[config.mk]
export PLATFORM = ihp-sg13g2
export DESIGN_NAME = chess_time_bank
export DESIGN_NICKNAME = d
export VERILOG_FILES = /design/src/rtl/chess_time_bank.sv
export SDC_FILE = /design/constraint.sdc
export NUM_CORES = 1
export LEC_CHECK = 0
export BUFFER_PORTS_ARGS = -buffer_cell sg13g2_buf_4
export CAP_MARGIN = 20
export CORE_ASPECT_RATIO = 0.6
export CORE_UTILIZATION = 63
export CTS_CLUSTER_DIAMETER = 80
export DETAILED_ROUTE_END_ITERATION = 6
export GPL_TIMING_DRIVEN = 0
export PLACE_DENSITY = 0.95
export SLEW_MARGIN = 10
export SYNTH_ARGS = -nofsm -noshare
export SYNTH_HDL_FRONTEND = slang
export SYNTH_SLANG_ARGS = --single-unit
[constraint.sdc]
create_clock -name clk -period 2.8 [get_ports clk]
set_clock_uncertainty 0.05 [all_clocks]
set_input_delay 0.28 -clock clk [delete_from_list [all_inputs] [get_ports clk]]
set_output_delay 0.28 -clock clk [all_outputs]
set_load 0.1 [all_outputs]
[src/rtl/chess_time_bank.sv]
// Per-player minutes:seconds countdown bank for a chess clock.
// Only the active player counts down; the first player to reach 0:00 freezes the bank.
module chess_time_bank #(
    parameter int NUM_PLAYERS = 2,
    parameter int MIN_W       = 8,
    parameter int INC_SEC     = 0,
    localparam int FW         = MIN_W + 6,
    localparam int AW         = (NUM_PLAYERS > 2) ? $clog2(NUM_PLAYERS) : 1
) (
    input  logic                      clk,
    input  logic                      rst_n,
    input  logic                      set_time,
    input  logic [MIN_W-1:0]          time_in,
    input  logic                      tick,
    input  logic                      start,
    input  logic                      pause,
    input  logic                      switch_player,
    output logic [NUM_PLAYERS*FW-1:0] data_out,
    output logic [AW-1:0]             active_player,
    output logic                      running,
    output logic                      timeout,
    output logic [AW-1:0]             flag_player
);

    typedef enum logic [1:0] {S_IDLE, S_RUN, S_PAUSE, S_TIMEOUT} state_t;

    state_t           r_state, w_state_next;
    logic [AW-1:0]    r_active, w_active_next, w_active_inc;
    logic [AW-1:0]    r_flag, w_flag_next;
    logic [MIN_W-1:0] r_min [NUM_PLAYERS];
    logic [5:0]       r_sec [NUM_PLAYERS];

    logic [MIN_W-1:0] w_cur_min, w_dec_min, w_base_min, w_inc_min, w_new_min;
    logic [5:0]       w_cur_sec, w_dec_sec, w_base_sec, w_inc_sec, w_new_sec;
    logic [6:0]       w_sum;
    logic             w_cur_zero, w_dec_zero, w_wr_en;

    assign w_cur_min    = r_min[r_active];
    assign w_cur_sec    = r_sec[r_active];
    assign w_cur_zero   = (w_cur_min == '0) && (w_cur_sec == '0);
    assign w_active_inc = (r_active == AW'(NUM_PLAYERS - 1)) ? '0 : r_active + 1'b1;

    always_comb begin
        w_dec_min = w_cur_min;
        w_dec_sec = w_cur_sec;
        if (w_cur_sec != '0) begin
            w_dec_sec = w_cur_sec - 6'd1;
        end else if (w_cur_min != '0) begin
            w_dec_min = w_cur_min - MIN_W'(1);
            w_dec_sec = 6'd59;
        end
    end

    assign w_dec_zero = (w_dec_min == '0) && (w_dec_sec == '0);

    // The increment applies on top of a same-cycle decrement.
    assign w_base_min = tick ? w_dec_min : w_cur_min;
    assign w_base_sec = tick ? w_dec_sec : w_cur_sec;
    assign w_sum      = {1'b0, w_base_sec} + 7'(INC_SEC);

    always_comb begin
        w_inc_min = w_base_min;
        w_inc_sec = w_sum[5:0];
        if (w_sum >= 7'd60) begin
            if (&w_base_min) begin
                w_inc_sec = 6'd59;
            end else begin
                w_inc_min = w_base_min + MIN_W'(1);
                w_inc_sec = 6'(w_sum - 7'd60);
            end
        end
    end

    always_comb begin
        w_state_next  = r_state;
        w_active_next = r_active;
        w_flag_next   = r_flag;
        w_wr_en       = 1'b0;
        w_new_min     = w_cur_min;
        w_new_sec     = w_cur_sec;
        if (set_time) begin
            w_state_next  = S_IDLE;
            w_active_next = '0;
            w_flag_next   = '0;
        end else begin
            case (r_state)
                S_IDLE: begin
                    if (switch_player) w_active_next = w_active_inc;
                    if (start && !w_cur_zero) w_state_next = S_RUN;
                end
                S_RUN: begin
                    if (tick && w_dec_zero) begin
                        w_wr_en      = 1'b1;
                        w_new_min    = w_dec_min;
                        w_new_sec    = w_dec_sec;
                        w_state_next = S_TIMEOUT;
                        w_flag_next  = r_active;
                    end else begin
                        if (switch_player) begin
                            w_wr_en       = 1'b1;
                            w_new_min     = w_inc_min;
                            w_new_sec     = w_inc_sec;
                            w_active_next = w_active_inc;
                        end else if (tick) begin
                            w_wr_en   = 1'b1;
                            w_new_min = w_dec_min;
                            w_new_sec = w_dec_sec;
                        end
                        if (pause) w_state_next = S_PAUSE;
                    end
                end
                S_PAUSE: begin
                    if (start && !pause) w_state_next = S_RUN;
                end
                default: ;
            endcase
        end
    end

    always_ff @(posedge clk or negedge rst_n) begin
        if (!rst_n) begin
            r_state  <= S_IDLE;
            r_active <= '0;
            r_flag   <= '0;
        end else begin
            r_state  <= w_state_next;
            r_active <= w_active_next;
            r_flag   <= w_flag_next;
        end
    end

    always_ff @(posedge clk or negedge rst_n) begin
        if (!rst_n) begin
            for (int p = 0; p < NUM_PLAYERS; p++) begin
                r_min[p] <= '0;
                r_sec[p] <= '0;
            end
        end else if (set_time) begin
            for (int p = 0; p < NUM_PLAYERS; p++) begin
                r_min[p] <= time_in;
                r_sec[p] <= '0;
            end
        end else if (w_wr_en) begin
            r_min[r_active] <= w_new_min;
            r_sec[r_active] <= w_new_sec;
        end
    end

    genvar gi;
    generate
        for (gi = 0; gi < NUM_PLAYERS; gi++) begin : g_pack
            assign data_out[gi*FW +: FW] = {r_min[gi], r_sec[gi]};
        end
    endgenerate

    assign active_player = r_active;
    assign flag_player   = r_flag;
    assign running       = (r_state == S_RUN);
    assign timeout       = (r_state == S_TIMEOUT);

endmodule
Yosys cells after proc, flatten, opt, wreduce, memory -nomap -nowiden
Cells that the tools add are included.
W data, S select, Z words.
- flip-flop bits (word level): 32
- input bits: 15
- output and inout port bits: 32
- logic and storage cells: 100
- add/sub/neg operators: 5
- order comparisons: 3
- equal/unequal tests: 7
- multiplexer cells: 53
- bitwise logic cells: 1
- reduce and logical (&&, ||, !) cells: 24
- operator list (operator ; number):
    $mux W8 ; 13
    $mux W6 ; 13
    $mux W16 ; 2
    $mux W12 ; 2
    $bwmux W16 ; 1
    $logic_not A8 Y1 ; 2
    $bwmux W12 ; 1
    $logic_not A6 Y1 ; 2
    $mux W1 ; 12
    $mux W2 ; 5
    $ne A3 B3 Y1 const B ; 3
    $add A8 B1 Y8 const B ; 1
    $demux W8 S1 ; 1
    $reduce_and A8 Y1 ; 1
    $reduce_bool A8 Y1 ; 1
    $sub A8 B1 Y8 const B ; 1
    $demux W6 S1 ; 1
    $ge A6 B6 Y1 const B ; 1
    $logic_and A1 B1 Y1 ; 6
    $pmux W2 S3 ; 1
    $reduce_bool A2 Y1 ; 3
    $reduce_bool A6 Y1 ; 1
    $sub A6 B1 Y6 const B ; 1
    $sub A6 B6 Y6 const B ; 1
    14 further kinds ; 17

Logic depth before layout (Yosys ltp)
Gate-level depths: netlist of the first run.
- word-level depth: 18
- depth in mapped cells: 12
- gate-level depth less buffers: 9

Least setup slack after synthesis of the first run
OpenSTA, ideal clock, no wires.
- path kind: register to register
- start: register r_active, in the netlist active_player
- end: register r_sec, in the netlist data_out[17]
- setup time: 0.126 ns
- arrival: 2.092 ns
- required time: 2.624 ns
- path slack: 0.532 ns
- stages on the path, launching flop included: 12
- buffers on the path: 2
- clock period less this slack: 2.268 ns
- cell sequence: dfrbpq_1 -> buf_8 -> nor2b_1 -> a21o_2 -> nand3b_1 -> buf_4 -> or4_1 -> a221oi_1 -> nand4_1 -> a21oi_1 -> nand4_1 -> a21oi_1
- cells in the longest elaborated chain, start to end: 18
- elaborated cells between the ends (all ways): 42
- classes of those cells: add/sub: 3; order compare: 3; mux: 26; bitwise: 1; reduce/logical: 9
- RTL lines (item ; RTL line ; source):
    from (decl) ; 28 ; logic [AW-1:0] r_active, w_active_next, w_active_inc;
    from (signal assigned) ; 127 ; r_active <= w_active_next;
    $not A1 Y2 (not written as such) (*) ; 38, 39, 145 ;
    branches (longest 17 deep; another with $sub A6 B1 Y6) ; -- ;
    to (signal, indexed assignment) ; 145 ; r_sec[r_active] <= w_new_sec;
    to (decl) ; 31 ; logic [5:0] r_sec [NUM_PLAYERS];
Mark *: on every way between the ends. The select of a mux whose other input is x is not followed.
A chain may end at the register's enable or synchronous reset.

Worst setup path in the final report of the first run
- start: register r_active, in the netlist active_player
- end: register r_min, in the netlist data_out[11]
- cells in the longest elaborated chain, start to end: 18
- elaborated cells between the ends (all ways): 42
- classes of those cells: add/sub: 3; order compare: 3; mux: 26; bitwise: 1; reduce/logical: 9
- RTL lines (item ; RTL line ; source):
    $not A1 Y2 (not written as such) (*) ; 38, 39, 144 ;
    $mux W8 (not written as such) (3 in series) ; 38 ; assign w_cur_min = r_min[r_active];
    $sub A8 B1 Y8 / $reduce_bool A8 Y1 (equally long branches) ; 49, 48 ;
    $mux W8 ; 48 ; end else if (w_cur_min != '0) begin
    $mux W8 ; 46 ; if (w_cur_sec != '0) begin
    $mux W8 ; 57, 104 ;
    $add A8 B1 Y8 / $reduce_and A8 Y1 (equally long branches) ; 68, 65 ;
    $mux W8 ; 65 ; if (&w_base_min) begin
    $mux W8 ; 64 ; if (w_sum >= 7'd60) begin
    $mux W8 ; 99 ; if (switch_player) begin
    $mux W8 ; 92 ; if (tick && w_dec_zero) begin
    $mux W8 ; 86 ; case (r_state)
    $mux W8 ; 81 ; if (set_time) begin
    $bwmux W16 ; 144 ; r_min[r_active] <= w_new_min;
    $mux W16 ; 143 ; end else if (w_wr_en) begin
    $mux W16 ; 138 ; end else if (set_time) begin
    to (signal, indexed assignment) ; 140 ; r_min[p] <= time_in;
    to (signal, indexed assignment) ; 144 ;
    to (decl) ; 30 ; logic [MIN_W-1:0] r_min [NUM_PLAYERS];
Every way passes the cells marked *; elsewhere a longest branch is shown, timed or not. The select of a mux whose other input is x is not followed.

==> results.md, run 1 <==
- Status: finished, final reports clean
- Synth-to-layout area growth: 21.28%
- I/O pin count: between 40 and 50
- DR WL/cell: around 31 um
- DP Wirelength: around 11,000 um
- Leak: around 130 nW
- Most frequent cell after synthesis: nand2_1
- Vias in the first global route: about 3.2k
- Synth area leader: dfrbpq_1
- Post-synthesis cell count: ~360
- Root buffer cell: buf_4
- Period utilization: 0.9506
- Slowest stage delay, CP: 0.32 ns
- Pin count of the biggest net entering global routing: 9
- WL final: around 14,000 um
- Global-route wire length before repair: roughly 22,000 um
- Area post-placement: 5556 sq um
- Minimum clock period: ~2.7 ns
- XOR/XNOR Fraction of Synth Area: 0.006112
- Routed wl Metal3: 6568 um
- Clk pin slew, worst setup/hold paths: ~0.040 ns
- Layout cell share with drive strength beyond 1: 0.1573
- Die footprint: roughly 15,000 sq um
- Tap cells: 0
- # setup viols final: 0
- Total gr overflow: 0
- Routed via count: around 3.3k
- Post-synthesis mux area share: 0.04966
- Std cell rows: 17
- First drt pass iteration count: 5
- Hold/Removal Path Class: in2reg
- Max H-tree Level: 3
- DR vias/cell: approximately 7.4
- Crit path DAT: around 2.7 ns
- Final Cell Area: 5761 sq um
- Most frequent cells after synthesis: nand2_1 (40), nor2_1 (39), o21ai_1 (39)
- Final net count: 462
- Antenna Cells: 0
- Post-synthesis compound-gate area fraction: 0.2402
- Worst path cell trace: buf_8, buf_1, mux2_1, nor4_1, nand4_1, a221oi_1, nor4_2, and3_1, nand2_1, mux2_1, a221oi_1
- Synth Flop Type: dfrbpq_1
- Post-synthesis net count: roughly 380
- Clock sinks: 32
- GRT Total Usage: 0.1287
- Synth area leaders: dfrbpq_1 (33%), o21ai_1 (7.4%), a21oi_1 (6.3%), nand2_1 (6.1%), nor2_1 (6.0%)
- Util after Layout: 0.8016
- Die Span Y: 102.3 um
- Yosys cell types: 31
- Core area: roughly 7200 sq um
- Clock Tree Buf Depth: 2
- Syn avg cell area: approximately 13 sq um
- Largest family of logic cells by synthesized area: simple AND/OR/NAND/NOR gates
- Max-cap viol count: 0
- Sequential element share of the synthesized area: 0.3301
- TritonCTS clock tree: built
- Slew Limit Fails: 0
- Metal4 WL: 1502 um
- Routability-driven placement congestion ratio: 0.5578
- CP Launch Type: flop
- Final hold viol count: 0
- Antenna violations before repair: 0
- Worst Tran Pin Value: between 0.3 and 0.4 ns
- DRC: 0
- Max VDD drop: between 2 and 2.5 mV
- Wl on Metal2: roughly 5500 um
- Max-fanout violation count: 0
- Post-synth top area share: 0.3301
- Starting Density: 0.6609
- Setup crit end kind: flop
- Clk Latency, worst-skew pair: approximately 0.23 ns
- Port-buffer cells: 45
- Post-DRT Antenna Nets: 0
- CTS Buf Count: 9
- Yosys warns: 1
- Max FO, Critical Path: 8
- Crit path kind: reg2reg
- Synth Cell Area: about 4800 sq um
- Die span in x: around 150 um
- Simple-gate share of the synthesized area: 0.3224
- Slew margin rel.: 0.8466
- Post-synthesis register bit count: 32
- Slowest-stage cell, CP: nand4_1
- Worst endpoint required time: approximately 2.8 ns
- PD cells: 277.6 nW/um^2
- CTS Hold Bufs: 0
- Max frequency: 375.7 MHz
- Iteration-0 DRC count of the detailed router: between 400 and 500
## cell usage in the layout, fill, tap and decap left out, types with 16 or more instances in the layout
master    Yosys  layout
a22oi_1      16      16
o21ai_1      39      39
buf_1        17      39
buf_4         1      57
a21oi_1      33      33
nor3_1       19      18
nand2_1      40      39
nor2b_1      21      21
dfrbpq_1     32      32
nor2_1       39      39
## through the flow
step           std cells  total power, W  TNS [ns]  setup WS [ns]  hold slack (ns)
2_1_floorplan        364        0.001168         0         0.5320           0.2598
3_3_place_gp         409        0.001322         0         0.4659           0.2434
3_5_place_dp         430        0.001359         0        0.01597           0.2492
4_1_cts              439        0.001577         0       0.001334           0.1740
5_1_grt              445        0.001663  -0.02972       -0.01181           0.1656
6_report             445        0.001599         0         0.1384           0.1793
## layer usage
metal / up-vias / global-route usage / part of all wire
Metal1: 1498 / - / -
Metal2: 1454 / 0.2841 / 0.40
Metal3: 295 / 0.2279 / 0.47
Metal4: 30 / 0.008552 / 0.11
Metal5: - / 0.0007109 / 0.017
## layout make-up
| type | count | area [sq um] |
|---|---|---|
| multi-input combinational | 299 | 2948 |
| clock buffer | 9 | 130.6 |
| fill | 296 | 1426 |
| timing repair buffer | 72 | 869.1 |
| inverter | 12 | 65.32 |
| buffer | 21 | 179.6 |
| sequential | 32 | 1568 |
## worst max-delay path: cells and delay by family, from the launching register on
kind | cells | cell delay [ns]
simple gates | 5 | 0.86
compound gates | 2 | 0.49
mux | 2 | 0.48
flops | 1 | 0.26
buf+inv | 2 | 0.36
## where the power goes
part           internal [W]  switching (W)
logic              0.000213       0.000455
clock network      0.000117       0.000104
registers          0.000672      0.0000382
total               0.00100       0.000597
## state kept, by name (all words and copies together) (netlist names)
name	count
flag_player	1
data_out	28
active_player	1
r_state	2
## worst paths after layout
check,depth (start not counted),end,slack [ns],from
worst max-delay path,11,data_out[11],0.14,active_player
worst min-delay path,3,data_out[27],0.18,time_in[7]
worst max register to register,11,data_out[11],0.14,active_player
worst min register to register,2,flag_player,0.26,flag_player
max in group asynchronous,4,data_out[17],1.77,rst_n
min in group asynchronous,2,r_state[0],0.32,rst_n
## timing repair
| action | 4_1_cts | 5_1_grt |
|---|---|---|
| resized for setup | 0 | 3 |
| endpoints found under the setup margin | 0 | 26 |
| setup buffers | 0 | 6 |
## kinds of logic (layout without fill, tap and decap cells)
| family | Yosys count | after routing |
|---|---|---|
| muxes | 13 | 13 |
| buffers and inverters | 33 | 114 |
| AOI/OAI and AO/OA | 111 | 111 |
| DFF | 32 | 32 |
| xor gates and xnor gates | 2 | 2 |
| and+or+nand+nor | 173 | 173 |
(Power assumes the default switching activity.)
==> run 2, diff against run 1 <==
--- a/config.mk
+++ b/config.mk
@@ -13,6 +13,7 @@
 export DETAILED_ROUTE_END_ITERATION = 6
 export GPL_TIMING_DRIVEN = 0
 export PLACE_DENSITY = 0.95
+export REMOVE_ABC_BUFFERS = 1
 export SLEW_MARGIN = 10
 export SYNTH_ARGS = -nofsm -noshare
 export SYNTH_HDL_FRONTEND = slang
==> run 2 against run 1 <==
Utilization decreased by 1.5 points. Non-clock buffer count down 8. First-iteration DRC count grew 2.3%. Die area is the same. Global-route usage shrank 1.0 points. Register-to-register slack hardly changed. Setup slack improved by 0.0088 ns. Largest cell class unchanged. Largest power group unchanged.
==> results.md, run 2 (synthesis gave the netlist of run 1 again) <==
- Port-buffer cells: 46 (was 45)
- Status: finished, final reports clean (unchanged)
- I/O pin count: 47 (unchanged)
- CTS Buf Count: 9 (unchanged)
- Pin count of the biggest net entering global routing: 9 (unchanged)
- DP Wirelength: 9996 um (was 11,160 um)
- Commonest non-fill, non-tap cell in the layout: buf_4 (unchanged)
- CTS Hold Bufs: 0 (unchanged)
- Starting Density: 0.6609 (unchanged)
- DR WL/cell: 29.38 um (was 31.12 um)
- Crit path kind: reg2reg (unchanged)
- Leak: 130.3 nW (was 128.3 nW)
- DRC: 0 (unchanged)
- Setup crit end kind: flop (unchanged)
- Clk pin slew, worst setup/hold paths: 0.04 ns (about the same)
- Period utilization: 0.9474 (was 0.9506)
- Final net count: 454 (was 462)
- Non-Filler Instances: 437 (was 445)
- GRT Total Usage: 0.1185 (was 0.1287)
- Global-route wire length before repair: 20,200 um (was 21,920 um)
- Root buffer cell: buf_4 (unchanged)
- R2r setup slk: 0.15 ns (was 0.14 ns)
- Die span in x: 147.1 um (unchanged)
- Antenna Cells: 0 (unchanged)
- TritonCTS clock tree: built (unchanged)
- Clock Tree Buf Depth: 2 (unchanged)
- Max-fanout violation count: 0 (unchanged)
- Iteration-0 DRC count of the detailed router: 449 (was 439)
- Slowest stage delay, CP: 0.25 ns (was 0.32 ns)
- Layout cell share with drive strength beyond 1: 0.1396 (was 0.1573)
- Max VDD drop: 2.387 mV (was 2.259 mV)
- Worst Tran Pin Value: 0.4886 ns (was 0.3847 ns)
- Pwr Total: 0.001585 W (was 0.001599 W)
- Hold Path End: data_out[13] (was data_out[27])
- Vias in the first global route: 3,008 (was 3,188)
- Std cell rows: 17 (unchanged)
- Post-DRT Antenna Nets: 0 (unchanged)
- Worst endpoint required time: 2.86 ns (was 2.82 ns)
- Slowest-stage cell, CP: or4_1 (was nand4_1)
- CP dominant cell by count: buf_1
- Slew margin rel.: 0.8052 (was 0.8466)
- Worst path bufs/invs: 5 (was 2)
- Hold path start: time_in[7] (unchanged)
- Max reg flops: 28 (unchanged)
- Dpl cells: 422 (was 430)
- Slew Limit Fails: 0 (unchanged)
- Die Span Y: 102.3 um (unchanged)
- Die footprint: 15,040 sq um (unchanged)
- Max frequency: 377.0 MHz (was 375.7 MHz)
- # setup viols final: 0 (unchanged)
- DR vias/cell: 7.428 (was 7.364)
- Total gr overflow: 0 (unchanged)
- Max H-tree Level: 3 (unchanged)
- Highest-count cells in the layout ignoring fill and taps: buf_4 (55), nand2_1 (40), nor2_1 (39), o21ai_1 (39), buf_1 (38) (was buf_4 (57), buf_1 (39), nor2_1 (39), nand2_1 (39), o21ai_1 (39))
- Core area: 7187 sq um (unchanged)
- Routed via count: 3,246 (was 3,277)
- Max-cap viol count: 0 (unchanged)
- Antenna violations before repair: 0 (unchanged)
- Clock sinks: 32 (unchanged)
- Tap cells: 0 (unchanged)
- Worst path cell trace: buf_1, buf_1, buf_1, nor2b_1, a21oi_1, nand3b_1, or4_1, a221oi_1, nand4_1, buf_2, buf_1, a21oi_1, nand4_1, a21oi_1 (was buf_8, buf_1, mux2_1, nor4_1, nand4_1, a221oi_1, nor4_2, and3_1, nand2_1, mux2_1, a221oi_1)
- Final hold viol count: 0 (unchanged)
- CP Launch Type: flop (unchanged)
- Clk Latency, worst-skew pair: 0.24 ns (was 0.23 ns)
- Crit path max-delay family: simple AND/OR/NAND/NOR gates (unchanged)
- Minimum clock period: 2.653 ns (was 2.662 ns)
- Crit Reg-Reg Endpoint: data_out[17] (was data_out[11])
- R2R Path Start: active_player (unchanged)
- WL final: 12,840 um (was 13,850 um)
- Hold/Removal Path Class: in2reg (unchanged)
- Cell depth of the worst min-delay path: 3 (unchanged)
- Max FO, Critical Path: 8 (unchanged)
- Synth-to-layout area growth: 19.02% (was 21.28%)
- PD cells: 280.3 nW/um^2 (was 277.6 nW/um^2)
- Routability-driven placement congestion ratio: 0.5530 (was 0.5578)
- R2R cell count: 14 (was 11)
- Post-cts resize count: 0 (unchanged)
- Area post-placement: 5478 sq um (was 5556 sq um)
- Crit path DAT: 2.71 ns (was 2.69 ns)
- Final Cell Area: 5654 sq um (was 5761 sq um)
- First drt pass iteration count: 4 (was 5)
run 2: final cells by class:
type / count / area [sq um]
Multi-Input combinational cell: 299 / 2938
Sequential cell: 32 / 1568
Fill cell: 328 / 1533
Timing Repair Buffer: 85 / 952.6
Clock buffer: 9 / 130.6
Inverter: 12 / 65.32
run 2: through the flow:
stage / setup WS [ns] / hold WS (ns) / util / setup TNS (ns)
global route: -0.005222 / 0.1513 / 0.7867 / -0.005222
CTS: 0.1046 / 0.1683 / 0.7824 / 0
finish: 0.1472 / 0.1729 / 0.7867 / 0
floorplan: 0.1181 / 0.2598 / - / 0
global placement: -0.2099 / 0.2404 / 0.7289 / -1.195
detailed placement: -0.01896 / 0.2498 / 0.7622 / -0.02024
run 2: report_power, final:
group          internal, W  total (W)  switching (W)
Clock             0.000117   0.000232       0.000115
Combinational     0.000206   0.000646       0.000440
Sequential        0.000671   0.000707      0.0000352
Total             0.000994    0.00158       0.000590
run 2: routing by layer:
| layer | up-vias | wire length (um) | part of all wire | global-route usage |
|---|---|---|---|---|
| Metal5 | - | 71 | 0.0055 | 0 |
| Metal3 | 280 | 6198 | 0.48 | 0.2069 |
| Metal2 | 1465 | 5227 | 0.41 | 0.2691 |
| Metal1 | 1483 | - | - | - |
| Metal4 | 18 | 1341 | 0.10 | 0.005192 |
run 2: how the worst max path moves through the flow:
| stage | end | start | cells past startpoint | slack, ns |
|---|---|---|---|---|
| after floorplan | data_out[17] | active_player | 9 | 0.12 |
| after global placement | data_out[0] | active_player | 9 | -0.21 |
| after detailed placement | data_out[14] | active_player | 12 | -0.02 |
| after CTS | data_out[17] | active_player | 13 | 0.10 |
| after global routing | data_out[14] | active_player | 13 | -0.005 |
| final | data_out[17] | active_player | 14 | 0.15 |
run 2: repair_timing:
action,CTS,global route
pin swaps,1,1
endpoints found under the setup margin,2,16
cloned,0,0
endpoints found under the hold margin,0,0
setup buffers,2,4
run 2: worst reg2reg max path, delay by kind of cell (launching register included):
kind,cells,stage delay (ns)
AOI/OAI and AO/OA,4,0.63
buffers and inverters,5,0.72
DFF,1,0.18
and+or+nand+nor,5,0.94
==> run 3, diff against run 2 <==
--- a/config.mk
+++ b/config.mk
@@ -5,6 +5,7 @@
 export SDC_FILE = /design/constraint.sdc
 export NUM_CORES = 1
 export LEC_CHECK = 0
+export ABC_AREA = 1
 export BUFFER_PORTS_ARGS = -buffer_cell sg13g2_buf_4
 export CAP_MARGIN = 20
 export CORE_ASPECT_RATIO = 0.6
@@ -12,6 +13,7 @@
 export CTS_CLUSTER_DIAMETER = 80
 export DETAILED_ROUTE_END_ITERATION = 6
 export GPL_TIMING_DRIVEN = 0
+export HOLD_SLACK_MARGIN = 0.06
 export PLACE_DENSITY = 0.95
 export REMOVE_ABC_BUFFERS = 1
 export SLEW_MARGIN = 10
==> run 3 against run 2 <==
Critical path type unchanged. Utilization is essentially flat. Routed wire length decreased by 8.9%. Largest cell class unchanged. Synthesized cell count is 9.3% higher. Sequential cell count did not move. First-iteration DRC count shrank 46%. Sequential power up 23%. Combinational power grew to 2.5 times the previous value. Clock-buffer cell count unchanged. Clock power down 3%.
==> results.md, run 3 <==
- Area post-placement: 5378 sq um (was 5478 sq um)
- Core area: 7094 sq um (was 7187 sq um)
- Yosys cell types: 29 (was 31)
- Hold/Removal Path Class: in2reg (unchanged)
- Slowest-stage cell, CP: nand3_1 (was or4_1)
- Highest-count cells in the layout ignoring fill and taps: nand2_1 (103), buf_4 (56), inv_1 (46) (was buf_4 (55), nand2_1 (40), nor2_1 (39), o21ai_1 (39), buf_1 (38))
- CTS Hold Bufs: 0 (unchanged)
- Vias in the first global route: 2,868 (was 3,008)
- Antenna violations before repair: 0 (unchanged)
- Pwr Total: 0.002718 W (was 0.001585 W)
- Std cell rows: 17 (unchanged)
- Max FO, Critical Path: 5 (was 8)
- Clk Latency, worst-skew pair: 0.23 ns (was 0.24 ns)
- Yosys warns: 1 (unchanged)
- Crit path kind: reg2reg (unchanged)
- Period utilization: 0.9279 (was 0.9474)
- Leak: 127.0 nW (was 130.3 nW)
- Worst endpoint required time: 2.84 ns (was 2.86 ns)
- DR vias/cell: 6.326 (was 7.428)
- WL final: 11,690 um (was 12,840 um)
- Global-route wire length before repair: 18,710 um (was 20,200 um)
- Final Cell Area: 5577 sq um (was 5654 sq um)
- Tap cells: 0 (unchanged)
- DRC: 0 (unchanged)
- Post-DRT Antenna Nets: 0 (unchanged)
- Clk pin slew, worst setup/hold paths: 0.04 ns (about the same)
- Total gr overflow: 0 (unchanged)
- Die footprint: 14,780 sq um (was 15,040 sq um)
- Sequential element share of the synthesized area: 0.3384 (was 0.3301)
- Util after Layout: 0.7862 (was 0.7867)
- Antenna Cells: 0 (unchanged)
- Highest metal used: Metal5 (unchanged)
- Post-synthesis cell count: 398 (was 364)
- Die span in x: 145.7 um (was 147.1 um)
- PD cells: 487.4 nW/um^2 (was 280.3 nW/um^2)
- Crit path max-delay family: simple AND/OR/NAND/NOR gates (unchanged)
- Wl on Metal2: 5188 um (was 5227 um)
- DR WL/cell: 24.61 um (was 29.38 um)
- GRT Total Usage: 0.1113 (was 0.1185)
- Max-cap viol count: 0 (unchanged)
- Final net count: 492 (was 454)
- Final hold viol count: 0 (unchanged)
- Slowest stage delay, CP: 0.22 ns (was 0.25 ns)
- Crit path DAT: 2.64 ns (was 2.71 ns)
- Status: finished, final reports clean (unchanged)
- # setup viols final: 0 (unchanged)
- CP dominant cell by count: nand2_2 (was buf_1)
- Post-synthesis compound-gate area fraction: 0.1653 (was 0.2402)
- Synth-to-layout area growth: 20.41% (was 19.02%)
- Worst path cell trace: buf_1, buf_2, inv_8, nand2_2, nand2_2, nor2_2, nand3_1, nor2b_2, nand2_2, nor2_2, nand3_1, nand2_1, a21oi_1, nor2_1, nand2_2, nand2b_1, nand2_2, nand3_1, o21ai_1, nand2_1, o21ai_1 (was buf_1, buf_1, buf_1, nor2b_1, a21oi_1, nand3b_1, or4_1, a221oi_1, nand4_1, buf_2, buf_1, a21oi_1, nand4_1, a21oi_1)
- Synth Cell Area: 4632 sq um (was 4750 sq um)
- First drt pass iteration count: 5 (was 4)
- CP Launch Type: flop (unchanged)
- Clock Tree Buf Depth: 2 (unchanged)
- Routed via count: 3,005 (was 3,246)
- Post-synthesis mux area share: 0 (was 0.04966)
- Setup crit end kind: flop (unchanged)
- I/O pin count: 47 (unchanged)
- Layout cell share with drive strength beyond 1: 0.1895 (was 0.1396)
- Starting Density: 0.6529 (was 0.6609)
- Port-buffer cells: 46 (unchanged)
- Syn avg cell area: 11.64 sq um (was 13.05 sq um)
- Root buffer cell: buf_4 (unchanged)
- TritonCTS clock tree: built (unchanged)
- Max H-tree Level: 3 (unchanged)
- Commonest non-fill, non-tap cell in the layout: nand2_1 (was buf_4)
- Post-synthesis register bit count: 32 (unchanged)
- Synth Flop Type: dfrbpq_1 (unchanged)
- Max VDD drop: 6.665 mV (was 2.387 mV)
- Die Span Y: 101.4 um (was 102.3 um)
- Clock sinks: 32 (unchanged)
- Synth area leaders: dfrbpq_1 (34%), nand2_1 (16%), nand3_1 (7.2%), a21oi_1 (7.1%), o21ai_1 (7.1%) (was dfrbpq_1 (33%), o21ai_1 (7.4%), a21oi_1 (6.3%), nand2_1 (6.1%), nor2_1 (6.0%))
- Slew margin rel.: 0.8489 (was 0.8052)
- DP Wirelength: 9395 um (was 9996 um)
- Max reg flops: 28 (unchanged)
- Worst path bufs/invs: 3 (was 5)
- Max-fanout violation count: 0 (unchanged)
- Most frequent cell after synthesis: nand2_1 (unchanged)
- CTS Buf Count: 9 (unchanged)
- Max frequency: 384.9 MHz (was 377.0 MHz)
- Setup TNS: 0 ns (unchanged)
- Minimum clock period: 2.598 ns (was 2.653 ns)
- Pin count of the biggest net entering global routing: 9 (unchanged)
- Most frequent cells after synthesis: nand2_1 (103), inv_1 (46), nor2_1 (38) (was nand2_1 (40), nor2_1 (39), o21ai_1 (39))
- Worst Tran Pin Value: 0.3789 ns (was 0.4886 ns)
- Post-synth top area share: 0.3384 (was 0.3301)
- Iteration-0 DRC count of the detailed router: 241 (was 449)
- Routed wl Metal3: 5565 um (was 6198 um)
- Largest family of logic cells by synthesized area: simple AND/OR/NAND/NOR gates (unchanged)
- Synth area leader: dfrbpq_1 (unchanged)
- Routability-driven placement congestion ratio: 0.5233 (was 0.5530)
- Metal4 WL: 884 um (was 1341 um)
- XOR/XNOR Fraction of Synth Area: 0.01253 (was 0.006112)
- Simple-gate share of the synthesized area: 0.3972 (was 0.3224)
- Slew Limit Fails: 0 (unchanged)
[run 3: cell types whose count changed in the layout (fill, tap and decap cells not counted), sizes merged, moves of 6 or more]
| cell | before | now |
|---|---|---|
| nand2 | 40 | 116 |
| inv | 12 | 48 |
| nand3 | 7 | 37 |
| nor2b | 21 | 4 |
| nor3 | 20 | 3 |
| mux2 | 13 | 0 |
| a22oi | 16 | 4 |
| and2 | 13 | 2 |
| a21o | 12 | 2 |
| a221oi | 10 | 0 |
| nor4 | 8 | 1 |
| buf | 94 | 88 |
[run 3: report_power, final]
part	switching (W)	internal [W]
registers	0.0000716	0.000801
logic	0.00116	0.000460
clock network	0.000107	0.000117
[run 3: cell families after synthesis]
group                  Yosys count
flip-flops                      32
buffers and inverters           59
AND/OR/NAND/NOR                222
AO/OA/AOI/OAI                   81
XOR/XNOR                         4
[run 3: final timing paths]
| check | start | end | slack [ns] | cells past startpoint |
|---|---|---|---|---|
| setup / recovery | active_player | data_out[5] | 0.20 | 21 |
| hold / removal | switch_player | active_player | 0.20 | 3 |
| setup reg to reg | active_player | data_out[5] | 0.20 | 21 |
| hold reg to reg | flag_player | flag_player | 0.26 | 2 |
| max in group asynchronous | rst_n | data_out[1] | 1.75 | 4 |
| min in group asynchronous | rst_n | data_out[7] | 0.38 | 2 |
[run 3: tightest hold or removal path: cells and delay by family]
kind                   cells  cell delay [ns]
buffers and inverters      1             0.06
AND/OR/NAND/NOR            1             0.05
AO/OA/AOI/OAI              1             0.06
[run 3: timing repair]
action,CTS,global route
gates resized for setup,0,3
setup buffers,0,5
endpoints found under the setup margin,0,27
endpoints found under the hold margin,0,0
[run 3: cell type report]
type                            count  area, sq um
Timing Repair Buffer               79        934.4
Sequential cell                    32         1568
Multi-Input combinational cell    307         2669
Fill cell                         343         1517
Clock buffer                        9        130.6
Inverter                           48        275.8
[run 3: per-layer routing]
layer,vias up,GRT usage
Metal4,8,0.001869
Metal5,-,0
Metal1,1466,-
Metal3,203,0.1874
Metal2,1328,0.2656
[run 3: stage by stage]
stage,cells,setup WS (ns),hold WS (ns)
detailed placement,461,0.07276,0.2470
global route,475,-0.003942,0.1968
global placement,433,0.1008,0.2451
CTS,470,0.06252,0.1960
finish,475,0.2018,0.2048
floorplan,387,0.2338,0.2634
